$ cat config.mk
export PLATFORM = asap7
export DESIGN_NAME = video_timing_ctrl_flat
export DESIGN_NICKNAME = d
export VERILOG_FILES = /design/src/rtl/video_timing_pkg.sv /design/src/rtl/video_timing_ctrl_if.sv /design/src/rtl/video_timing_ctrl_raster_counter.sv /design/src/rtl/video_timing_ctrl.sv /design/src/flat_wrapper.sv
export SDC_FILE = /design/constraint.sdc
export NUM_CORES = 1
export LEC_CHECK = 0
export BUFFER_PORTS_ARGS = -buffer_cell BUFx3_ASAP7_75t_R
export CAP_MARGIN = 20
export CORE_MARGIN = 1
export CORE_UTILIZATION = 50
export CORNER = TC
export CTS_BUF_LIST = BUFx4_ASAP7_75t_R
export CTS_CLUSTER_SIZE = 14
export DETAILED_ROUTE_END_ITERATION = 12
export PLACE_DENSITY = 0.74
export SYNTH_ARGS = -nofsm -noshare
export SYNTH_HDL_FRONTEND = slang
export SYNTH_HIERARCHICAL = 1
export SYNTH_MINIMUM_KEEP_SIZE = 0
export SYNTH_SLANG_ARGS = --single-unit
export TNS_END_PERCENT = 10
$ cat constraint.sdc
# times in ps, capacitances in fF
create_clock -name clk_pixel -period 230 [get_ports clk_pixel]
set_input_delay 46 -clock clk_pixel [delete_from_list [all_inputs] [get_ports clk_pixel]]
set_output_delay 46 -clock clk_pixel [all_outputs]
set_load 1 [all_outputs]
$ cat src/rtl/video_timing_pkg.sv
// ============================================================================
// video_timing_pkg : shared 640x480@60 raster timing and controller states
// Revision 1.0 - initial release
// ============================================================================
`default_nettype none

package video_timing_pkg;

  localparam int H_ACTIVE = 640;
  localparam int H_FP     = 16;
  localparam int H_SYNC   = 96;
  localparam int H_BP     = 48;
  localparam int H_TOTAL  = H_ACTIVE + H_FP + H_SYNC + H_BP;

  localparam int V_ACTIVE = 480;
  localparam int V_FP     = 10;
  localparam int V_SYNC   = 2;
  localparam int V_BP     = 33;
  localparam int V_TOTAL  = V_ACTIVE + V_FP + V_SYNC + V_BP;

  localparam int CNT_W    = 10;

  typedef logic [1:0] state_t;

  localparam state_t ST_IDLE     = 2'd0;
  localparam state_t ST_RUN      = 2'd1;
  localparam state_t ST_STOPPING = 2'd2;

endpackage

`default_nettype wire

$ cat src/rtl/video_timing_ctrl_if.sv
// ============================================================================
// video_timing_ctrl_if : run request in, sync/active/coordinate stream out
// Revision 1.0 - initial release
// ============================================================================
`default_nettype none

interface video_timing_ctrl_if #(
  parameter int CNT_W = video_timing_pkg::CNT_W
);
  logic             enable;
  logic             hsync;
  logic             vsync;
  logic             video_active;
  logic [CNT_W-1:0] pixel_x;
  logic [CNT_W-1:0] pixel_y;
  logic             frame_start;
  logic             running;

  modport master (
    input  enable,
    output hsync, vsync, video_active, pixel_x, pixel_y, frame_start, running
  );

  modport slave (
    output enable,
    input  hsync, vsync, video_active, pixel_x, pixel_y, frame_start, running
  );
endinterface

`default_nettype wire

$ cat src/rtl/video_timing_ctrl_raster_counter.sv
// ============================================================================
// raster_counter : horizontal/vertical position counters with wrap flags
// Revision 1.0 - initial release
// ============================================================================
`default_nettype none

module raster_counter #(
  parameter int H_TOTAL = video_timing_pkg::H_TOTAL,
  parameter int V_TOTAL = video_timing_pkg::V_TOTAL,
  parameter int CNT_W   = video_timing_pkg::CNT_W
) (
  input  logic             clk_i,
  input  logic             rst_ni,
  input  logic             en_i,
  input  logic             clr_i,
  output logic [CNT_W-1:0] h_o,
  output logic [CNT_W-1:0] v_o,
  output logic             h_last_o,
  output logic             v_last_o
);

  localparam logic [CNT_W-1:0] C_H_LAST = CNT_W'(H_TOTAL - 1);
  localparam logic [CNT_W-1:0] C_V_LAST = CNT_W'(V_TOTAL - 1);

  logic [CNT_W-1:0] h_q, h_d;
  logic [CNT_W-1:0] v_q, v_d;
  logic             h_last, v_last;

  assign h_last = (h_q == C_H_LAST);
  assign v_last = (v_q == C_V_LAST);

  always_comb begin
    h_d = h_q;
    v_d = v_q;
    if (clr_i) begin
      h_d = '0;
      v_d = '0;
    end else if (en_i) begin
      if (h_last) begin
        h_d = '0;
        v_d = v_last ? '0 : v_q + 1'b1;
      end else begin
        h_d = h_q + 1'b1;
      end
    end
  end

  always_ff @(posedge clk_i) begin
    if (!rst_ni) begin
      h_q <= '0;
      v_q <= '0;
    end else begin
      h_q <= h_d;
      v_q <= v_d;
    end
  end

  assign h_o      = h_q;
  assign v_o      = v_q;
  assign h_last_o = h_last;
  assign v_last_o = v_last;

endmodule

`default_nettype wire

$ cat src/rtl/video_timing_ctrl.sv
// ============================================================================
// video_timing_ctrl : frame-boundary start/stop raster sequencer with decode
// Revision 1.0 - initial release
// ============================================================================
`default_nettype none

module video_timing_ctrl
  import video_timing_pkg::*;
#(
  parameter int H_ACTIVE = video_timing_pkg::H_ACTIVE,
  parameter int H_FP     = video_timing_pkg::H_FP,
  parameter int H_SYNC   = video_timing_pkg::H_SYNC,
  parameter int H_BP     = video_timing_pkg::H_BP,
  parameter int V_ACTIVE = video_timing_pkg::V_ACTIVE,
  parameter int V_FP     = video_timing_pkg::V_FP,
  parameter int V_SYNC   = video_timing_pkg::V_SYNC,
  parameter int V_BP     = video_timing_pkg::V_BP,
  parameter int CNT_W    = video_timing_pkg::CNT_W
) (
  input  logic                clk_pixel,
  input  logic                rst_n,
  video_timing_ctrl_if.master vt
);

  localparam int LP_H_TOTAL = H_ACTIVE + H_FP + H_SYNC + H_BP;
  localparam int LP_V_TOTAL = V_ACTIVE + V_FP + V_SYNC + V_BP;

  localparam logic [CNT_W-1:0] C_H_ACT = CNT_W'(H_ACTIVE);
  localparam logic [CNT_W-1:0] C_H_SB  = CNT_W'(H_ACTIVE + H_FP);
  localparam logic [CNT_W-1:0] C_H_SE  = CNT_W'(H_ACTIVE + H_FP + H_SYNC);
  localparam logic [CNT_W-1:0] C_V_ACT = CNT_W'(V_ACTIVE);
  localparam logic [CNT_W-1:0] C_V_SB  = CNT_W'(V_ACTIVE + V_FP);
  localparam logic [CNT_W-1:0] C_V_SE  = CNT_W'(V_ACTIVE + V_FP + V_SYNC);

  state_t           state_q, state_d;
  logic [CNT_W-1:0] h_cnt, v_cnt;
  logic             h_last, v_last;
  logic             w_live, w_frame_last, w_vis;

  logic             hsync_q, hsync_d;
  logic             vsync_q, vsync_d;
  logic             active_q, active_d;
  logic [CNT_W-1:0] px_q, px_d;
  logic [CNT_W-1:0] py_q, py_d;
  logic             fs_q, fs_d;
  logic             running_q, running_d;

  assign w_live       = (state_q != ST_IDLE);
  assign w_frame_last = h_last && v_last;

  // Counters are cleared while idle; leaving STOPPING coincides with the natural wrap to 0,0.
  raster_counter #(
    .H_TOTAL (LP_H_TOTAL),
    .V_TOTAL (LP_V_TOTAL),
    .CNT_W   (CNT_W)
  ) u_raster_counter (
    .clk_i    (clk_pixel),
    .rst_ni   (rst_n),
    .en_i     (w_live),
    .clr_i    (!w_live),
    .h_o      (h_cnt),
    .v_o      (v_cnt),
    .h_last_o (h_last),
    .v_last_o (v_last)
  );

  always_comb begin
    state_d = state_q;
    case (state_q)
      ST_IDLE:     if (vt.enable) state_d = ST_RUN;
      ST_RUN:      if (!vt.enable) state_d = ST_STOPPING;
      ST_STOPPING: begin
        if (vt.enable)        state_d = ST_RUN;
        else if (w_frame_last) state_d = ST_IDLE;
      end
      default:     state_d = ST_IDLE;
    endcase
  end

  assign w_vis = w_live && (h_cnt < C_H_ACT) && (v_cnt < C_V_ACT);

  always_comb begin
    hsync_d   = !(w_live && (h_cnt >= C_H_SB) && (h_cnt < C_H_SE));
    vsync_d   = !(w_live && (v_cnt >= C_V_SB) && (v_cnt < C_V_SE));
    active_d  = w_vis;
    px_d      = w_vis ? h_cnt : '0;
    py_d      = w_vis ? v_cnt : '0;
    fs_d      = w_live && (h_cnt == '0) && (v_cnt == '0);
    running_d = w_live;
  end

  always_ff @(posedge clk_pixel) begin
    if (!rst_n) begin
      state_q   <= ST_IDLE;
      hsync_q   <= 1'b1;
      vsync_q   <= 1'b1;
      active_q  <= 1'b0;
      px_q      <= '0;
      py_q      <= '0;
      fs_q      <= 1'b0;
      running_q <= 1'b0;
    end else begin
      state_q   <= state_d;
      hsync_q   <= hsync_d;
      vsync_q   <= vsync_d;
      active_q  <= active_d;
      px_q      <= px_d;
      py_q      <= py_d;
      fs_q      <= fs_d;
      running_q <= running_d;
    end
  end

  assign vt.hsync        = hsync_q;
  assign vt.vsync        = vsync_q;
  assign vt.video_active = active_q;
  assign vt.pixel_x      = px_q;
  assign vt.pixel_y      = py_q;
  assign vt.frame_start  = fs_q;
  assign vt.running      = running_q;

endmodule

`default_nettype wire

$ cat src/flat_wrapper.sv
// flat-port wrapper written by rule: the top's interface ports become plain ports
module video_timing_ctrl_flat import video_timing_pkg::*;
#(
  parameter int H_ACTIVE = video_timing_pkg::H_ACTIVE,
  parameter int H_FP     = video_timing_pkg::H_FP,
  parameter int H_SYNC   = video_timing_pkg::H_SYNC,
  parameter int H_BP     = video_timing_pkg::H_BP,
  parameter int V_ACTIVE = video_timing_pkg::V_ACTIVE,
  parameter int V_FP     = video_timing_pkg::V_FP,
  parameter int V_SYNC   = video_timing_pkg::V_SYNC,
  parameter int V_BP     = video_timing_pkg::V_BP,
  parameter int CNT_W    = video_timing_pkg::CNT_W
)
  (clk_pixel, rst_n, vt_enable, vt_hsync, vt_vsync, vt_video_active, vt_pixel_x, vt_pixel_y, vt_frame_start, vt_running);
  video_timing_ctrl_if #(.CNT_W(CNT_W)) vt_i ();
  input  logic clk_pixel;
  input  logic rst_n;
  input wire logic [$bits(vt_i.enable)-1:0] vt_enable;
  output wire logic [$bits(vt_i.hsync)-1:0] vt_hsync;
  output wire logic [$bits(vt_i.vsync)-1:0] vt_vsync;
  output wire logic [$bits(vt_i.video_active)-1:0] vt_video_active;
  output wire logic [$bits(vt_i.pixel_x)-1:0] vt_pixel_x;
  output wire logic [$bits(vt_i.pixel_y)-1:0] vt_pixel_y;
  output wire logic [$bits(vt_i.frame_start)-1:0] vt_frame_start;
  output wire logic [$bits(vt_i.running)-1:0] vt_running;
  assign vt_i.enable = vt_enable;
  assign vt_hsync = vt_i.hsync;
  assign vt_vsync = vt_i.vsync;
  assign vt_video_active = vt_i.video_active;
  assign vt_pixel_x = vt_i.pixel_x;
  assign vt_pixel_y = vt_i.pixel_y;
  assign vt_frame_start = vt_i.frame_start;
  assign vt_running = vt_i.running;
  video_timing_ctrl #(.H_ACTIVE(H_ACTIVE), .H_FP(H_FP), .H_SYNC(H_SYNC), .H_BP(H_BP), .V_ACTIVE(V_ACTIVE), .V_FP(V_FP), .V_SYNC(V_SYNC), .V_BP(V_BP), .CNT_W(CNT_W)) u_core (.clk_pixel(clk_pixel), .rst_n(rst_n), .vt(vt_i));
endmodule
# Word-level counts from Yosys, hierarchy flattened
# Cells that the tools add are included.
[totals] ff_bits=47 latch_bits=0 ramBits=0 romBits=0 output_inout_bits=25 n_memories=0
[op_classes] n_addsub=2 mul=0 n_div=0 magnitude_cmp=6 eq_ne=7 shift=0 mux=6 n_bitwise=2 n_reduce_logical=19
[ops] operator="adder 10 x 1 -> 10 bit (second input constant)" n=2
[ops] operator="== test 10 bit (second input constant)" n=2
[ops] operator="logical NOT 10 bit" n=2
[ops] operator="< comparator 10 bit (second input constant)" n=2
[ops] operator="< comparator 10 x 9 -> 1 bit (second input constant)" n=2
[ops] operator=">= comparator 10 bit (second input constant)" n=1
[ops] operator=">= comparator 10 x 9 -> 1 bit (second input constant)" n=1
[ops] operator="2-to-1 mux 10 bit" n=1
[ops] operator="logical AND 1 bit" n=9
[ops] operator="2-to-1 mux 2 bit" n=4
[ops] operator="case mux 2 bit (3 select lines)" n=1
[ops] operator="!= test 2 bit (second input constant)" n=2
[ops] operator="AND reduction 2 bit" n=2
[ops] operator="!= test 3 x 2 -> 1 bit (second input constant)" n=1
[ops] operator="AND reduction 3 bit" n=1
[ops] operator="OR reduction 3 bit" n=1
[ops] operator="== test 2 x 1 -> 1 bit (second input constant)" n=1
[ops] operator="== test 2 bit (second input constant)" n=1
[ops] operator="logical NOT 1 bit" n=2
[ops] operator="logical NOT 2 bit" n=1
[ops] operator="NOT 1 bit" n=2
[ops] operator="nonzero test 2 bit" n=1

# Longest topological paths before layout
# Gate-level depths: netlist of the first run.
[depth] ltp_word=5 ltp_mapped=7 mapped_depth_nobuf=6

# Hierarchy
# Netlist of the first run, hierarchy kept.
[modules_own_cells] module="raster_counter" instances=1 cells_per_inst=133 area_per_inst_um2=16.825 seq_area_each_um2=5.832
[modules_own_cells] module="video_timing_ctrl" instances=1 cells_per_inst=120 area_per_inst_um2=14.536 seq_area_each_um2=7.873

# Worst setup path before layout of the first run
# Ideal clock, no wire load.
[synth_timing] path_kind="reg-to-reg" start="reg u_core.state_q[1]" end="reg u_core.u_raster_counter.v_q[8] (netlist: u_core/u_raster_counter/v_o[8])" setup_ps=5.7 arrival_time_ps=253.4 required_ps=224.3 slack_ps=-29.1 stages_incl_launch_ff=8 n_path_buf=1 path_cell_list="DFFHQNx1 -> AND2x4 -> INVx1 -> INVx1 -> BUFx3 -> OR5x1 -> OR4x1 -> AO21x2"
[synth_between] elab_chain_len=2
[synth_rtl] element="start, declared" line_no="video_timing_ctrl.sv:35" rtl="state_t state_q, state_d;"
[synth_rtl] element="start signal, assigned" line_no="video_timing_ctrl.sv:103" rtl="state_q <= state_d;"
[synth_rtl] element="nonzero test 2 bit" line_no="video_timing_ctrl.sv:48" rtl="assign w_live = (state_q != ST_IDLE);"
[synth_rtl] element="via u_core.running_d" line_no="video_timing_ctrl.sv:46" rtl="logic running_q, running_d;"
[synth_rtl] element="AND reduction 2 bit (no source line)"
[synth_rtl] element="end signal, assigned" line_no="video_timing_ctrl_raster_counter.sv:54" rtl="v_q <= v_d;"
[synth_rtl] element="end, declared" line_no="video_timing_ctrl_raster_counter.sv:26" rtl="logic [CNT_W-1:0] v_q, v_d;"
# The timed path passes the listed nets, and every way through them passes these cells.
# A chain may end at the register's enable or synchronous reset.

# Final worst setup path of the first run
# Same ends and word-level chain as after synthesis.

==> results.cfg, run 1 <==
[status]
status = finished with violations
violations = setup timing

[timing]
skew_ps = 4.03
drv_slew = 0
final-setup-viol-count = 27
finalCritPeriodShare = 1.02
fin_ws_ps = -5.20
worstMarginPinSlew_ps = 54.0
fmax_ghz = 4.25
slew_headroom = 0.831
rsz0062_at_grt = yes
fin_crit_ps = 235
hold_viol = 0

[worst_hold_path]
whs_endpoint = u_core/vt.running
hold_depth = 2
hold_start = rst_n
hold_path.class = primary input to register

[flow_run]
drv_cap = 0

[route]
dr.pass1.iters = 4
vias = 2311
top_layer = M5
remaining_drc_errors = 0
dr_wl_m4_um = 46
wire_per_inst_um = 1.43
m2_length_um = 211
routed_via_density = 6.02
drt_wl_total_um = 550
wl_m3_um = 278
ant_nets = 0
drtIter0Drc = 29

[synthesis]
synth.distinct_cells = 31
synth_area_leaders = DFFHQNx1 44%, INVx1 9.9%, NOR2x1 7.0%
synth_fp_nets = 256
synthesis.area_um2 = 31.4
ys_warn_count = 34
synth-seq-cells = 47
synth.top_cell.area_share = 0.437
synth_top_cell_by_area = DFFHQNx1
ys_seq_area_frac = 0.437
synth_cells = 253
syn_avg_cell_area_um2 = 0.124

[layout]
final_cells = 384
final_area_um2 = 40.1
antenna_cells = 0
fillers = 326
drive_gt1_frac = 0.380
final_nets = 328
area.growth.synth_to_final_pct = 27.9

[floorplan]
die_area_um2 = 98.4
core-area_um2 = 61.7
rows = 29
start_util = 0.508
ioPinCount = 28
die_x_um = 9.92
dieHeight_um = 9.92

[critical_path]
worstPathRequired_ps = 285
rr_startpoint = u_core/state_q[1]
crit_fanout = 7
timing.rr.end = u_core/u_raster_counter/v_o[8]
ff2ff_path_depth = 7
end_kind = register
crit_arrival_ps = 290
setup.worst_path.start = u_core/state_q[1]
worst-setup-path-type = register to register
rrSetupSlack_ps = -5
startpoint_type = register

[power]
pwr_density_cell_mw_per_mm2 = 9890
vdd_drop_max_v = 0.00266
p_leak_nw = 41.9

[place]
placedCellCount = 376
dp_hpwl_um = 451
dpl_cell_area_um2 = 39.0
gp_congestion = 0.563
portBuffers = 27

[global_routing]
grt_pass1_vias = 2237
grt_overflow = 0
grt_usage = 0.0728
grt_pass1_wl_um = 946
grt_max_degree = 15

[clock_tree]
clk_pin_slew_worst_paths_ps = 27
cts_max_path_buffers = 2
cts_sinks = 47
cts_hold_buf = 0
clkLatencyLatePin_ps = 58
numCtsBuffers = 5
cts_tree = built
post-cts-setup-buffer-count = 0
h-tree-depth = 2
cts_root_buf = BUFx4
-- layer usage --
layer / vias to the layer above / GRT usage
M1: 971 / -
M2: 1204 / 0.154
M3: 117 / 0.154
M4: 19 / 0.0232
M5: 0 / 0.0207
M6: 0 / 0
M7: - / 0
-- Yosys cell counts, drive strengths merged --
master and instances:
AND2 8, AND3 11, AND4 5, AND5 8
AO21 6, AO31 3, AOI21 1, AOI211 2
BUF 8, DFFHQN 47, INV 71, NAND2 1
NOR2 25, NOR3 5, OA21 4, OA211 6
OA31 2, OAI21 4, OR2 4, OR3 9
OR4 10, OR5 10, TIELO 1, XNOR2 2
-- critical path, cell delays in order (launching register included) --
cell and delay [ps]:
DFFHQNx1 59, AND2x4 27, INVx3 9, INVx3 8
BUFx6f 19, OR5x1 41, OR4x1 41, AO21x2 26
-- power breakdown --
part           switching (mW)  leakage, nW  internal (mW)
Sequential           0.000787         10.3          0.242
Clock                  0.0766        0.870         0.0508
Combinational          0.0136         30.8         0.0133
Total                  0.0910         41.9          0.306
-- cell usage in the layout (no fill, tap or decap), drive strengths merged --
master	instances
BUF	79
INV	73
DFFHQN	47
NOR2	25
AND3	11
OR4	10
OR5	10
OR3	9
AND2	8
AND5	8
OA211	6
AO21	6
NOR3	5
AND4	5
OA21	4
OR2	4
OAI21	4
AO31	3
AOI211	2
XNOR2	2
OA31	2
NAND2	1
AOI21	1
TIELO	1
-- sequential cells by signal, summed over array words and instances (netlist names) --
signal	flops
u_core/vt.hsync	1
u_core/vt.frame_start	1
u_core/u_raster_counter/v_o	10
u_core/vt.running	1
u_core/state_q	2
u_core/vt.pixel_x	10
u_core/u_raster_counter/h_o	10
u_core/vt.video_active	1
u_core/vt.pixel_y	10
u_core/vt.vsync	1
-- worst max path at each step --
stage / slack (ps) / to
floorplan: -17 / u_core/u_raster_counter/v_o[8]
global route: -9 / u_core/u_raster_counter/v_o[8]
global placement: -3 / u_core/u_raster_counter/h_o[6]
detailed placement: -7 / u_core/u_raster_counter/h_o[6]
finish: -5 / u_core/u_raster_counter/v_o[8]
CTS: -4 / u_core/u_raster_counter/v_o[8]
-- layout make-up --
type / instances / area, um^2 / share of cell area
flip-flops and latches: 47 / 13.7 / 0.342
clock buffers: 6 / 0.612 / 0.0153
repair buffers: 73 / 6.79 / 0.169
multi-input cells: 126 / 13.9 / 0.347
inverters: 71 / 3.21 / 0.0799
well taps: 58 / 1.69 / 0.0422
tie cells: 1 / 0.0437 / 0.00109
clock inverters: 2 / 0.146 / 0.00363
-- metrics by stage --
step | TNS [ps] | hold WS, ps | power [mW] | utilization | setup WS [ps]
2_1_floorplan | -144 | 53.0 | 0.269 | - | -16.6
6_report | -61.9 | 16.8 | 0.397 | 0.650 | -5.20
3_3_place_gp | -4.41 | 72.3 | 0.279 | 0.632 | -3.05
4_1_cts | -16.4 | 16.5 | 0.398 | 0.649 | -3.71
5_1_grt | -203 | 16.3 | 0.407 | 0.650 | -8.96
3_5_place_dp | -37.6 | 74.1 | 0.279 | 0.632 | -7.28
-- repair_timing --
| action | CTS | global route |
|---|---|---|
| pin swaps | 5 | 4 |
| endpoints found under the setup margin | 18 | 36 |
| gates resized for setup | 5 | 3 |
-- kinds of logic after synthesis --
| kind of cell | share of synthesized area |
|---|---|
| compound gates | 0.119 |
| xor+xnor | 0.0102 |
| buf+inv | 0.126 |
| flops | 0.437 |
| other cells | 0.00139 |
| simple gates | 0.307 |
Note: power is estimated with default switching activity, not from simulation.
==> inputs of run 2 (changes only) <==
Settings changed: PLACE_DENSITY 0.74 to 0.75, SYNTH_HIERARCHICAL 1 to not set, SYNTH_MINIMUM_KEEP_SIZE 0 to not set.
==> run 2 against run 1 <==
Compared with the run above:
- the flow still finishes with violations (setup timing)
- count of clock-buffer cells in the layout is 1 lower
- worst setup slack worse by 28 ps
- clock skew is 0.11 ps lower
- synthesized area is 11% lower
- via count is 20% lower
- die area is 9.1% lower
- critical path type unchanged
- critical endpoint is now u_core.u_raster_counter.v_o[8]
==> results.cfg, run 2 <==
[status]
status = finished with violations
violations = setup timing

[clock_tree]
cts_hold_buf = 0
clk_pin_slew_worst_paths_ps = 26
cts_max_path_buffers = 2
clkLatencyLatePin_ps = 57
cts_root_buf = BUFx4
numCtsBuffers = 5
cts_sinks = 47
cts_tree = built
h-tree-depth = 2

[power]
p_leak_nw = 36.1
vdd_drop_max_v = 0.00266
pwr_density_cell_mw_per_mm2 = 10900

[floorplan]
die_x_um = 9.46
start_util = 0.516
dieHeight_um = 9.46
rows = 27
ioPinCount = 28
die_area_um2 = 89.5
core-area_um2 = 53.9

[synthesis]
synth.top_cells.by_count = 47 x DFFHQNx1, 38 x INVx1, 24 x AND3x1
ys_warn_count = 1
synth_area_leaders = DFFHQNx1 49%, AND3x1 7.5%, INVx1 6.0%
yosysMostFrequentCell = DFFHQNx1
synth_comb_area_leader = simple AND/OR/NAND/NOR gates
synthAdderAreaFrac = 0
synth.top_cell.area_share = 0.493
synth_compound_area_frac = 0.0729
synth-xor-area-share = 0.0288
synth.distinct_cells = 23
synth_top_cell_by_area = DFFHQNx1
synth_fp_nets = 215
syn_avg_cell_area_um2 = 0.131
ys_seq_area_frac = 0.493
synth_simple_gate_area_share = 0.305
synthesis.area_um2 = 27.8
synth-seq-cells = 47
synth_cells = 212
synthFlopType = DFFHQNx1
async_reset_ff_frac = 0

[worst_hold_path]
hold_path.class = primary input to register
hold_start = vt_enable

[critical_path]
startpoint_type = register
path_cells = OR5x1, OR5x1, BUFx6f, OA211x2, AO21x1
rr_startpoint = u_core.u_raster_counter.h_o[3]
crit_fanout = 9
path_common_cell = OR5x1
critPathMaxStageDelay_ps = 61
setup.worst_path.start = u_core.u_raster_counter.h_o[3]
slowest_stage = OR5x1
crit_family = simple AND/OR/NAND/NOR gates
crit_buf_inv = 1
crit_arrival_ps = 316
worstPathRequired_ps = 283
end_kind = register
worst-setup-path-type = register to register

[timing]
fin_tns_setup_ps = -293
rsz0062_at_grt = yes
drv_slew = 0
worstMarginPinSlew_ps = 46.7
fin_crit_ps = 263
fin_ws_ps = -32.9
hold_viol = 0
final-setup-viol-count = 14
slew_headroom = 0.854
fmax_ghz = 3.80
finalCritPeriodShare = 1.14
skew_ps = 3.92

[place]
pre_cts_ws_ps = -27.7
gp_congestion = 0.508
portBuffers = 27
placedCellCount = 312
dp_hpwl_um = 338

[layout]
fin_util = 0.640
antenna_cells = 0
final_nets = 271
ff_latch_area_um2 = 13.7
drive_gt1_frac = 0.340
fillers = 273
final_cells = 322
area.growth.synth_to_final_pct = 24.1
final_cell_mix = 59 x BUFx3, 47 x DFFHQNx1, 38 x INVx1
multi_input_area_um2 = 11.3
final_common_cell = BUFx3

[route]
remaining_drc_errors = 0
dr.pass1.iters = 3
ant_nets = 0
dr_wl_m4_um = 47
vias = 1842
drt_wl_total_um = 425
wire_per_inst_um = 1.32
routed_via_density = 5.72
wl_m3_um = 204
drtIter0Drc = 48
m2_length_um = 160

[global_routing]
grt_usage = 0.0630
grt_pass1_vias = 1682
grt_pass1_wl_um = 717
grt_max_degree = 15
grt_overflow = 0

[flow_run]
drv_cap = 0
run 2: changes by cell type after synthesis, moves of 4 or more:
cell,previous run,this run
INVx1,71,38
AND3x1,10,24
NOR2x1,25,15
NAND2x1,1,10
AND5x1,8,1
BUFx2,3,10
OAI21x1,4,9
NOR3x1,5,1
OA21x2,4,0
OR4x1,10,6
XOR2x2,0,4
run 2: path summary, 6_finish.rpt:
check                                        end  slack, ps  cells after the start
setup / recovery  u_core.u_raster_counter.v_o[8]        -33                      5
hold reg to reg             u_core.vt.pixel_x[7]         69                      2
setup reg to reg  u_core.u_raster_counter.v_o[8]        -33                      5
hold / removal                 u_core.state_q[0]         21                      2
run 2: timing repair:
item	CTS	global route
setup buffers	2	1
resized for setup	0	3
hold endpoints to repair	0	0
pin swaps	9	9
setup endpoints to repair	14	16
run 2: where the power goes:
group	internal (mW)	switching [mW]	total, mW
registers	0.242	0.000818	0.243
clock network	0.0419	0.0711	0.113
logic	0.00941	0.00974	0.0192
total	0.293	0.0816	0.375
run 2: worst reg2reg max path: stages, from the launching register on:
cell and delay, ps:
DFFHQNx1 57, OR5x1 61, OR5x1 57, BUFx6f 28, OA211x2 33, AO21x1 23
run 2: logic make-up (layout without fill, tap and decap cells):
| logic type | Yosys count | in the layout |
|---|---|---|
| XOR/XNOR | 5 | 5 |
| AO/OA/AOI/OAI | 17 | 17 |
| AND/OR/NAND/NOR | 91 | 91 |
| buffers and inverters | 51 | 107 |
| other | 1 | 1 |
| flip-flops | 47 | 47 |
run 2: final cells by class:
type	instances	area share
inverters	38	0.0481
flip-flops and latches	47	0.397
clock buffers	5	0.0148
clock inverters	2	0.00338
repair buffers	62	0.162
multi-input cells	113	0.328
well taps	54	0.0456
tie cells	1	0.00127
run 2: per-stage QoR:
step                      hold slack (ps)  cell area (um^2)  power, mW
final                                21.0              34.5      0.375
after global placement               70.1              33.6      0.273
after CTS                            20.3              34.4      0.377
after global routing                 18.7              34.5      0.383
after floorplan                      63.7              27.8      0.265
after detailed placement             70.8              33.6      0.273
run 2: layer usage:
metal	vias up	share of wire	track usage
M7	-	0	0
M6	0	0	0
M5	0	0.028	0.0246
M4	16	0.11	0.0268
M3	95	0.48	0.124
M2	929	0.38	0.132
M1	802	-	-
==> inputs of run 3 (changes only) <==
Settings changed: PLACE_DENSITY 0.75 to not set, PLACE_DENSITY_LB_ADDON set to 0.12, SYNTH_HIERARCHICAL set to 1, SYNTH_MINIMUM_KEEP_SIZE set to 0.
==> run 3 against run 2 <==
Compared with the run above:
- via count up 23%
- utilization up 2.1 points
- routed wire length up 34%
- the run still ends with setup timing unresolved
- highest routed layer unchanged
- largest cell class is now multi-input combinational cells
- critical endpoint is now u_core/u_raster_counter/v_o[6]
- global-route usage grew 1.2 points
- critical path type unchanged
==> results.cfg, run 3 (synthesis gave the netlist of run 1 again) <==
[status]
status = finished with violations
violations = setup timing

[global_routing]
grt_pass1_wl_um = 939
grt_max_degree = 15
grt_pass1_vias = 2169
grt_usage = 0.0748
grt_overflow = 0

[clock_tree]
cts_max_path_buffers = 2
h-tree-depth = 2
numCtsBuffers = 5
clkLatencyLatePin_ps = 58
cts_root_buf = BUFx4
cts_sinks = 47
cts_hold_buf = 0
cts_tree = built
clk_pin_slew_worst_paths_ps = 28

[critical_path]
ff2ff_path_depth = 4
end_kind = register
startpoint_type = register
crit_fanout = 3
crit_arrival_ps = 290
worstPathRequired_ps = 282
worst-setup-path-type = register to register

[floorplan]
core-area_um2 = 61.7
dieHeight_um = 9.92
start_util = 0.508
die_area_um2 = 98.4
die_x_um = 9.92
ioPinCount = 28
rows = 29

[timing]
fmax_ghz = 4.21
drv_slew = 0
hold_viol = 0
fin_crit_ps = 237
slew_headroom = 0.840
holdWs_ps = 17.6
worstMarginPinSlew_ps = 51.1
rsz0062_at_grt = yes
skew_ps = 4.62
fin_ws_ps = -7.35
finalCritPeriodShare = 1.03
final-setup-viol-count = 3

[route]
wl_m3_um = 287
vias = 2264
drtIter0Drc = 56
routed_via_density = 5.81
ant_nets = 0
dr_wl_m4_um = 54
dr.pass1.iters = 4
wire_per_inst_um = 1.46
remaining_drc_errors = 0
drt_wl_total_um = 570
m2_length_um = 216

[place]
dp_hpwl_um = 460
portBuffers = 27
gp_congestion = 0.534

[layout]
fillers = 348
area.growth.synth_to_final_pct = 30.1
ff_latch_area_um2 = 13.7
final_cell_mix = 72 x BUFx3, 64 x INVx1, 47 x DFFHQNx1
multi_input_area_um2 = 14.1
final_common_cell = BUFx3
final_nets = 334
antenna_cells = 0
drive_gt1_frac = 0.398

[power]
p_leak_nw = 43.2
vdd_drop_max_v = 0.00344
power_uw = 392
pwr_density_cell_mw_per_mm2 = 9600

[worst_hold_path]
hold_path.class = primary input to register
hold_depth = 2

[flow_run]
drv_cap = 0
run 3: power breakdown:
| group | switching [mW] | internal [mW] |
|---|---|---|
| Sequential | 0.000783 | 0.242 |
| Clock | 0.0775 | 0.0437 |
| Combinational | 0.0139 | 0.0140 |
| Total | 0.0922 | 0.299 |
run 3: timing repair:
action | 4_1_cts | 5_1_grt
setup buffers | 1 | 1
gates resized for setup | 7 | 4
endpoints found under the setup margin | 10 | 25
pin swaps | 0 | 11
cloned | 0 | 0
run 3: worst paths after layout:
kind                                  startpoint                             end  slack (ps)
hold reg to reg   u_core/u_raster_counter/h_o[4]  u_core/u_raster_counter/h_o[4]          73
hold / removal                             rst_n               u_core/vt.running          18
setup / recovery  u_core/u_raster_counter/v_o[0]  u_core/u_raster_counter/v_o[6]          -7
setup reg to reg  u_core/u_raster_counter/v_o[0]  u_core/u_raster_counter/v_o[6]          -7
run 3: worst max-delay path, cell delays in order, from the launching register on:
cell	delay [ps]
DFFHQNx1	67
OR4x1	44
OR5x1	53
OR3x1	32
OA211x2	35
run 3: per-stage QoR:
stage | setup WS (ps) | TNS (ps) | instance area [um^2] | std cells | utilization
2_1_floorplan | -16.6 | -144 | 31.4 | 253 | -
3_3_place_gp | -4.36 | -12.7 | 39.4 | 380 | 0.638
3_5_place_dp | -8.32 | -27.4 | 39.4 | 380 | 0.638
4_1_cts | -6.28 | -14.5 | 40.6 | 389 | 0.658
5_1_grt | -12.3 | -43.4 | 40.8 | 390 | 0.661
6_report | -7.35 | -13.4 | 40.8 | 390 | 0.661
run 3: layout make-up:
class / instances / area share
Tie cell: 1 / 0.00107
Sequential cell: 47 / 0.336
Tap cell: 58 / 0.0415
Timing Repair Buffer: 79 / 0.179
Clock buffer: 5 / 0.0125
Inverter: 71 / 0.0793
Clock inverter: 3 / 0.00465
Multi-Input combinational cell: 126 / 0.346
run 3: routing by layer:
metal  GRT usage  share of wire
M7             0              0
M3         0.160           0.50
M6             0              0
M2         0.158           0.38
M5        0.0194          0.021
M4        0.0236          0.095
